**src/rtl/spi_flash_responder.sv**
```systemverilog
// spi_flash_responder: SPI Mode 0 target emulating a serial NOR flash (READ, RDSR, RDID)
// backed by a synchronous byte memory; SPI pins are oversampled by clk.
module spi_flash_responder #(
   parameter int          ADDR_W   = 12,
   parameter logic [23:0] JEDEC_ID = 24'hEF4016,
   parameter logic [7:0]  STATUS   = 8'h00
) (
   input  logic              clk,
   input  logic              reset,
   input  logic              i_SPI_CLK,
   input  logic              i_SPI_CS,
   input  logic              i_SPI_MOSI,
   output logic              o_SPI_MISO,
   output logic              o_SPI_MISO_OE,
   output logic              o_MEM_RD,
   output logic [ADDR_W-1:0] o_MEM_ADDR,
   input  logic [7:0]        i_MEM_DATA,
   output logic              o_BYTE_DONE
);
   localparam logic [2:0] S_IDLE = 3'd0, S_CMD = 3'd1, S_ADDR = 3'd2, S_DATA = 3'd3, S_IGN = 3'd4;
   localparam logic [1:0] M_READ = 2'd0, M_RDSR = 2'd1, M_RDID = 2'd2;
   logic [1:0]        sclk_s, cs_s, mosi_s;
   logic              sclk_d, cs_d;
   logic [2:0]        state;
   logic [1:0]        mode, id_idx;
   logic [5:0]        bitcnt;
   logic [2:0]        bcnt;
   logic [23:0]       sr;
   logic [7:0]        tx, nxt;
   logic              load, mem_lat;
   logic [ADDR_W-1:0] addr;
   logic              rise, fall, cs_hi;
   logic [23:0]       sr_in;
   logic [5:0]        bitcnt_inc;
   logic [7:0]        id_next;
   assign rise       = sclk_s[1] & ~sclk_d;
   assign fall       = ~sclk_s[1] & sclk_d;
   assign cs_hi      = cs_s[1];
   assign sr_in      = {sr[22:0], mosi_s[1]};
   assign bitcnt_inc = bitcnt + {5'd0, bitcnt != 6'd32};
   assign id_next    = id_idx == 2'd1 ? JEDEC_ID[15:8] : id_idx == 2'd2 ? JEDEC_ID[7:0] : 8'h00;
   assign o_MEM_ADDR = addr;
   // CS synchronizer resets low so a CS already held low at reset release is not taken as a new select
   always_ff @(posedge clk or posedge reset) begin
      if (reset) begin
         sclk_s        <= '0;
         cs_s          <= '0;
         mosi_s        <= '0;
         sclk_d        <= 1'b0;
         cs_d          <= 1'b0;
         state         <= S_IDLE;
         mode          <= M_READ;
         id_idx        <= '0;
         bitcnt        <= '0;
         bcnt          <= '0;
         sr            <= '0;
         tx            <= '0;
         nxt           <= '0;
         load          <= 1'b0;
         mem_lat       <= 1'b0;
         addr          <= '0;
         o_SPI_MISO    <= 1'b0;
         o_SPI_MISO_OE <= 1'b0;
         o_MEM_RD      <= 1'b0;
         o_BYTE_DONE   <= 1'b0;
      end else begin
         sclk_s      <= {sclk_s[0], i_SPI_CLK};
         cs_s        <= {cs_s[0], i_SPI_CS};
         mosi_s      <= {mosi_s[0], i_SPI_MOSI};
         sclk_d      <= sclk_s[1];
         cs_d        <= cs_s[1];
         o_MEM_RD    <= 1'b0;
         o_BYTE_DONE <= 1'b0;
         mem_lat     <= o_MEM_RD;
         if (cs_hi) begin
            state         <= S_IDLE;
            o_SPI_MISO_OE <= 1'b0;
            o_SPI_MISO    <= 1'b0;
            bitcnt        <= '0;
            bcnt          <= '0;
            load          <= 1'b0;
            mem_lat       <= 1'b0;
         end else begin
            case (state)
               S_IDLE: if (cs_d) begin
                  state  <= S_CMD;
                  bitcnt <= '0;
               end
               S_CMD: if (rise) begin
                  sr     <= sr_in;
                  bitcnt <= bitcnt_inc;
                  if (bitcnt == 6'd7) begin
                     bcnt <= '0;
                     case (sr_in[7:0])
                        8'h03: begin
                           state <= S_ADDR;
                           mode  <= M_READ;
                        end
                        8'h05: begin
                           state <= S_DATA;
                           mode  <= M_RDSR;
                           nxt   <= STATUS;
                           load  <= 1'b1;
                        end
                        8'h9F: begin
                           state  <= S_DATA;
                           mode   <= M_RDID;
                           nxt    <= JEDEC_ID[23:16];
                           id_idx <= 2'd1;
                           load   <= 1'b1;
                        end
                        default: state <= S_IGN;
                     endcase
                  end
               end
               S_ADDR: if (rise) begin
                  sr     <= sr_in;
                  bitcnt <= bitcnt_inc;
                  if (bitcnt == 6'd31) begin
                     addr     <= sr_in[ADDR_W-1:0];
                     o_MEM_RD <= 1'b1;
                     state    <= S_DATA;
                  end
               end
               S_DATA: begin
                  if (fall) begin
                     o_SPI_MISO_OE <= 1'b1;
                     {o_SPI_MISO, tx} <= load ? {nxt, 1'b0} : {tx, 1'b0};
                     load <= 1'b0;
                  end
                  if (mem_lat) begin
                     nxt  <= i_MEM_DATA;
                     load <= 1'b1;
                  end
                  if (rise) begin
                     bcnt <= bcnt + 3'd1;
                     if (bcnt == 3'd7) begin
                        o_BYTE_DONE <= 1'b1;
                        if (mode == M_READ) begin
                           addr     <= addr + ADDR_W'(1);
                           o_MEM_RD <= 1'b1;
                        end else begin
                           nxt    <= mode == M_RDSR ? STATUS : id_next;
                           id_idx <= id_idx + {1'b0, id_idx != 2'd3};
                           load   <= 1'b1;
                        end
                     end
                  end
               end
               S_IGN: o_SPI_MISO_OE <= 1'b0;
               default: state <= S_IDLE;
            endcase
         end
      end
   end
endmodule

```
**config.mk**
```make
export PLATFORM = asap7
export DESIGN_NAME = spi_flash_responder
export DESIGN_NICKNAME = d
export VERILOG_FILES = /design/src/rtl/spi_flash_responder.sv
export SDC_FILE = /design/constraint.sdc
export NUM_CORES = 1
export LEC_CHECK = 0
export BUFFER_PORTS_ARGS = -buffer_cell BUFx2_ASAP7_75t_R
export CAP_MARGIN = 20
export CELL_PAD_IN_SITES_DETAIL_PLACEMENT = 1
export CELL_PAD_IN_SITES_GLOBAL_PLACEMENT = 1
export CORE_AREA = 0.5 0.5 11.6 10.7
export CORNER = TC
export CTS_BUF_LIST = BUFx8_ASAP7_75t_R
export DETAILED_ROUTE_END_ITERATION = 10
export DIE_AREA = 0 0 12.1 11.2
export PLACE_DENSITY = 0.9
export SLEW_MARGIN = 10
export SYNTH_ARGS = -nofsm -noshare
export SYNTH_HDL_FRONTEND = slang
export SYNTH_SLANG_ARGS = --single-unit
```
**constraint.sdc**
```tcl
# times in ps, capacitances in fF
create_clock -name clk -period 530 [get_ports clk]
set_clock_uncertainty 20 [all_clocks]
set_input_delay 26.5 -clock clk [delete_from_list [all_inputs] [get_ports clk]]
set_output_delay 26.5 -clock clk [all_outputs]
set_load 2 [all_outputs]
```
==> results of run 1 <==
==> area by class of cell <==
type                    count  area (sq um)
well taps                  74         2.158
flip-flops and latches     68         25.78
clock inverters             4        0.2770
clock buffers              12         2.100
fillers                   810         41.82
inverters                  44         1.997
repair buffers             42         3.076
multi-input cells         285         29.87
tie cells                  68         2.974
==> routing by layer <==
metal	up-vias	share of wire, %
M7	-	0
M6	0	0
M5	0	1.6
M4	36	8.5
M3	261	51
M2	2452	39
M1	1607	-
==> synthesized netlist by cell type <==
cell	count
DFFASRHQNx1	68
OA21x2	50
INVx1	43
NAND2x1	33
AO21x1	24
AND2x2	23
OR3x1	22
AOI21x1	21
OAI21x1	14
BUFx2	13
OR4x1	12
OAI22x1	11
OR2x2	10
AND3x1	8
AND4x1	6
NOR2x1	6
OR5x1	6
AO32x1	5
AOI211x1	5
BUFx3	4
BUFx6f	4
AO22x1	3
AOI22x1	3
NOR3x1	3
OA211x2	3
AND5x1	2
AO21x2	2
NAND3x1	2
XNOR2x2	2
AND3x2	1
AO32x2	1
AOI221x1	1
INVx5	1
NAND2x2	1
NOR2x2	1
OA31x2	1
OR3x2	1
OR4x2	1
TIEHIx1	1
XOR2x2	1
==> cell families after synthesis <==
family,share of synthesized area [%]
AO/OA/AOI/OAI,27.34
XOR/XNOR,0.8078
buffers and inverters,6.487
flip-flops,43.28
other,0.07344
AND/OR/NAND/NOR,22.01
==> state kept, by name, summed over array words and instances (netlist names), 2 cells and up <==
register	cells
bitcnt	6
sclk_s	2
bcnt	3
cs_s	2
state	3
nxt	8
mosi_s	2
o_MEM_ADDR	12
tx	7
mode	2
sr	11
id_idx	2
==> worst paths after layout <==
check / startpoint / to / cells after the start
max reg2reg: state[1] / o_MEM_ADDR[9] / 5
min reg2reg: mosi_s[0] / mosi_s[1] / 1
max: state[1] / o_MEM_ADDR[9] / 5
min in group clk: i_SPI_CS / cs_s[0] / 4
max in group asynchronous: reset / o_MEM_ADDR[3] / 4
min: reset / sclk_s[1] / 3
==> critical path, cell delays in order (launching register included) <==
cell         delay [ps]
DFFASRHQNx1         101
NOR2x1               44
NAND2x1              86
NOR2x1               41
AO22x1               35
AO32x2               36
==> repair_timing <==
action,in CTS,in global routing
gates resized for setup,0,0
hold buffers,13,0
setup endpoints to repair,0,0
endpoints found under the hold margin,45,0
==> power groups by stage <==
stage | combinational (mW) | sequential [mW] | clock, mW
after detailed placement | 0.103 | 0.165 | 0
after CTS | 0.105 | 0.162 | 0.136
after global placement | 0.101 | 0.164 | 0
after floorplan | 0.109 | 0.151 | 0
final | 0.106 | 0.163 | 0.135
after global routing | 0.110 | 0.164 | 0.141
==> flow_summary.yaml, run 1 <==
placed_design:
  hpwl_after_detailed_placement_um: 925.2
  place.port_buffers: 28
  dpl_worst_slack_ps: 162.5
  instance_count_after_placement_with_tap_cells_included: 568
  dpl_cell_area_sq_um: 64.91
  finalWeightedCongestion: 0.5744
floorplan:
  floorplan.initialDensity_pct: 54.12
  pin_count: 29
  rows: 37
  core-area_sq_um: 110.1
  die_y_extent_um: 11.20
  floorplan.die_area_sq_um: 135.5
  die_outline_width_um: 12.10
yosys:
  ys_seq_elements: 68
  synthesis.area_per_instance_sq_um: 0.1421
  synth_largest_type_area_fraction_pct: 43.28
  ys.warnings.count: 1
  post_synth_num_cell_types: 40
  synth.cell_area_sq_um: 59.56
  postSynthCellCount: 419
  synthTopCellsByArea: "DFFASRHQNx1, OA21x2, NAND2x1"
  synth-seq-area-share_pct: 43.28
  post-synth-top-area-cell: "DFFASRHQNx1"
clocking:
  cts_root_buf: "BUFx8"
  cts-buffers-inserted: 9
  cts_setup_buffers: 0
  tritoncts: "built"
  cts_max_level: 3
  cts.reportedPaths.clkPinSlew_ps: 16
  clock_sink_count: 68
  clk_path_buf_depth: 2
  clk_latency_ps: 54
global_routing:
  grt_first_pass_wirelength_um: 2016
  global_route.usage.m4_pct: 1.900
  groute.usage.overall_pct: 11.72
  grt_start_max_net_pins: 41
  grt_pass1_vias: 4149
  routing_usage_on_m2_pct: 28.56
  globalRoute.totalOverflow: 0
  globalRoutem3Util_pct: 23.90
  global_route.peak_usage_layer: "M2"
cells_and_area:
  area_growth_pct: 14.57
  final_net_count: 531
  final_cells: 597
  insertedDiodeCount: 0
  final_util_pct: 62.00
  final_design_area_no_fill_sq_um: 68.23
  final_layout_size_suffix_gt1_share_pct: 30.02
  most-common-layout-cells: "DFFASRHQNx1, TIEHIx1, OA21x2"
pwr:
  internal_power_uw: 263.5
  cellLeakagePower_nw: 51.80
  total_power_per_unit_cell_area_mw_per_mm2: 5907
  power.switching_fraction_pct: 34.62
  pwr-share-comb_pct: 26.2
  seqPwrFrac_pct: 40.4
  ir_drop_mv: 2.492
  power.clock.fraction_pct: 33.4
  p_total_uw: 403.1
  p_switching_uw: 139.6
route:
  detail_route.wirelength.m2_um: 487
  drt_first_iter_violations: 136
  m3_wirelength_from_detailed_routing_um: 645
  detail_route.vias_per_cell: 7.296
  remaining_drcs: 0
  drt_first_pass_iters: 4
  dr_total_vias: 4356
  ant_nets: 0
  m4WireLength_um: 107
  routed_wire_length_per_instance_um: 2.112
  wl_um: 1261
sta:
  worst-slew-pin-transition_ps: 176.8
  period_minus_slack_ps: 375.3
  max_slew_headroom_pct: 44.76
  fin_tns_setup_ps: 0
  post-route-period-util_pct: 70.81
  timing.final.setup_violations: 0
  final-hold-violation-count: 0
  timing_max_transition_violations_final: 0
  timing.final.ws_setup_ps: 154.7
  hold_slack_ps: 4.303
  max_freq_mhz: 2664
  grt_setup_unrepaired: "false"
setup_path:
  path_class: "reg2reg"
  rrSetupSlack_ps: 155
  critPathRequiredTime_ps: 557
  critical_path_arrival_ps: 403
  crit_path_end_kind: "register"
  cp_max_fo: 20
  setup.worst_path.start_class: "register"
worst_hold_path:
  holdCritPathClass: "in2async"
outcome:
  outcome: "finished clean"
run:
  max_cap_violations: 0
Note: power is estimated with default switching activity, not from simulation.
==> run 2, diff against run 1 <==
--- a/config.mk
+++ b/config.mk
@@ -9,12 +9,12 @@
 export CAP_MARGIN = 20
 export CELL_PAD_IN_SITES_DETAIL_PLACEMENT = 1
 export CELL_PAD_IN_SITES_GLOBAL_PLACEMENT = 1
-export CORE_AREA = 0.5 0.5 11.6 10.7
+export CORE_AREA = 0.5 0.5 12 11.1
 export CORNER = TC
 export CTS_BUF_LIST = BUFx8_ASAP7_75t_R
 export DETAILED_ROUTE_END_ITERATION = 10
-export DIE_AREA = 0 0 12.1 11.2
-export PLACE_DENSITY = 0.9
+export DIE_AREA = 0 0 12.5 11.6
+export PLACE_DENSITY = 0.85
 export SLEW_MARGIN = 10
 export SYNTH_ARGS = -nofsm -noshare
 export SYNTH_HDL_FRONTEND = slang
==> constraint.sdc (replaced) <==
# times in ps, capacitances in fF
create_clock -name clk -period 360 [get_ports clk]
set_clock_uncertainty 20 [all_clocks]
set_input_delay 18 -clock clk [delete_from_list [all_inputs] [get_ports clk]]
set_output_delay 18 -clock clk [all_outputs]
set_load 2 [all_outputs]
==> run 2 against run 1 <==
Critical path depth grew 1. Non-clock buffer count rose by 18. Sequential share of layout area decreased by 0.77 points. Clock power grew 36%. Global-route usage about the same. Count of clock-buffer cells in the layout decreased by 1. Routed wire length rose by 3.0%. Flip-flop and latch count unchanged. Sequential power increased by 44%. First-iteration DRC count shrank 20%. Worst setup slack got worse by 140 ps.
==> flow_summary.yaml, run 2 (synthesis results as in run 1) <==
clocking:
  cts-buffers-inserted: 9
  clk_path_buf_depth: 2
  cts_max_level: 3
  tritoncts: "built"
  cts_setup_buffers: 0
  cts.reportedPaths.clkPinSlew_ps: 14
  cts_root_buf: "BUFx8"
  clk_latency_ps: 54
  clock_sink_count: 68
pwr:
  p_total_uw: 590.3
  ir_drop_mv: 2.868
  total_power_per_unit_cell_area_mw_per_mm2: 8476
  cellLeakagePower_nw: 54.08
setup_path:
  critPathRequiredTime_ps: 375
  path_class: "reg2reg"
  setup.worst_path.start_class: "register"
  cp_max_fo: 8
  crit-reg2reg-launch: "bitcnt[1]"
  rrSetupSlack_ps: 12
  critical_path_arrival_ps: 363
  crit_path_end_kind: "register"
  timing.rr.end: "o_MEM_ADDR[9]"
  worst-r2r-cell-count: 6
cells_and_area:
  area_growth_pct: 16.94
  insertedDiodeCount: 0
  final_util_pct: 57.78
  final_layout_size_suffix_gt1_share_pct: 32.04
  most-common-layout-cells: "DFFASRHQNx1, TIEHIx1, OA21x2"
  largest_register_ff_count: 12
  final_net_count: 549
sta:
  grt_setup_unrepaired: "false"
  timing.final.ws_setup_ps: 11.93
  worst-slew-pin-transition_ps: 148.9
  timing.final.setup_violations: 0
  max_slew_headroom_pct: 53.46
  final-hold-violation-count: 0
  hold_slack_ps: 1.935
  fin_tns_setup_ps: 0
  timing_max_transition_violations_final: 0
  post-route-period-util_pct: 96.69
  period_minus_slack_ps: 348.1
  max_freq_mhz: 2873
route:
  m3_wirelength_from_detailed_routing_um: 691
  ant_nets: 0
  routed_wire_length_per_instance_um: 2.102
  detail_route.vias_per_cell: 7.168
  wl_um: 1299
  detail_route.wirelength.m2_um: 491
  drt_first_iter_violations: 109
  dr_total_vias: 4430
  drt_first_pass_iters: 4
  m4WireLength_um: 96
  remaining_drcs: 0
global_routing:
  grt_pass1_vias: 4271
  grt_start_max_net_pins: 38
  groute.usage.overall_pct: 11.69
  globalRoute.totalOverflow: 0
  grt_first_pass_wirelength_um: 2106
floorplan:
  rows: 39
  floorplan.initialDensity_pct: 49.41
  die_y_extent_um: 11.60
  core-area_sq_um: 120.5
  pin_count: 29
  die_outline_width_um: 12.50
  floorplan.die_area_sq_um: 145.0
placed_design:
  place.port_buffers: 28
  hpwl_after_detailed_placement_um: 945.6
  finalWeightedCongestion: 0.5979
  dpl_worst_slack_ps: 18.11
worst_hold_path:
  worstHoldEndpoint: "nxt[0]"
  holdCritPathClass: "in2reg"
  hold_path_startpoint: "i_MEM_DATA[0]"
  hold_depth: 5
run:
  max_cap_violations: 0
outcome:
  outcome: "finished clean"
==> run 2: power breakdown <==
group	internal, mW	switching, mW
logic	0.0848	0.0874
clock network	0.105	0.0786
registers	0.195	0.0392
total	0.385	0.205
==> run 2: area by class of cell <==
| class | instances | area [sq um] |
|---|---|---|
| clock inverters | 4 | 0.2041 |
| repair buffers | 60 | 4.622 |
| inverters | 44 | 1.997 |
| well taps | 78 | 2.274 |
| clock buffers | 11 | 1.925 |
| fillers | 871 | 50.90 |
| multi-input cells | 285 | 29.87 |
| tie cells | 68 | 2.974 |
| flip-flops and latches | 68 | 25.78 |
==> run 2: critical path, cell delays in order (launching register included) <==
cell and delay (ps):
DFFASRHQNx1 76, OR3x2 56, OR4x2 60, OAI21x1 32, NAND2x2 34, INVx5 16
AO32x2 30
==> run 2: routing by layer <==
metal / vias up / part of all wire (%) / GRT usage [%]
M7: - / 0 / 0
M6: 0 / 0 / 0
M5: 0 / 1.5 / 2.468
M4: 29 / 7.4 / 3.373
M3: 206 / 53 / 24.43
M2: 2553 / 38 / 27.00
M1: 1642 / - / -
==> run 2: how the worst max path moves through the flow <==
stage / start / depth (start not counted) / slack [ps] / endpoint
floorplan: bitcnt[0] / 6 / 31 / nxt[7]
global placement: bitcnt[1] / 6 / 28 / o_MEM_ADDR[9]
detailed placement: bitcnt[1] / 6 / 18 / o_MEM_ADDR[9]
CTS: bitcnt[1] / 6 / 16 / o_MEM_ADDR[9]
global route: bitcnt[1] / 6 / 6 / o_MEM_ADDR[9]
finish: bitcnt[1] / 6 / 12 / o_MEM_ADDR[9]
==> run 2: per-stage QoR <==
stage | instances | cell area (sq um)
floorplan | 486 | 62.49
global placement | 584 | 66.13
detailed placement | 584 | 66.13
CTS | 618 | 69.65
global route | 618 | 69.65
finish | 618 | 69.65
==> run 2: timing repair <==
| action | in CTS | in global routing |
|---|---|---|
| hold endpoints to repair | 39 | 0 |
| hold buffers | 19 | 0 |
| resized for setup | 0 | 0 |
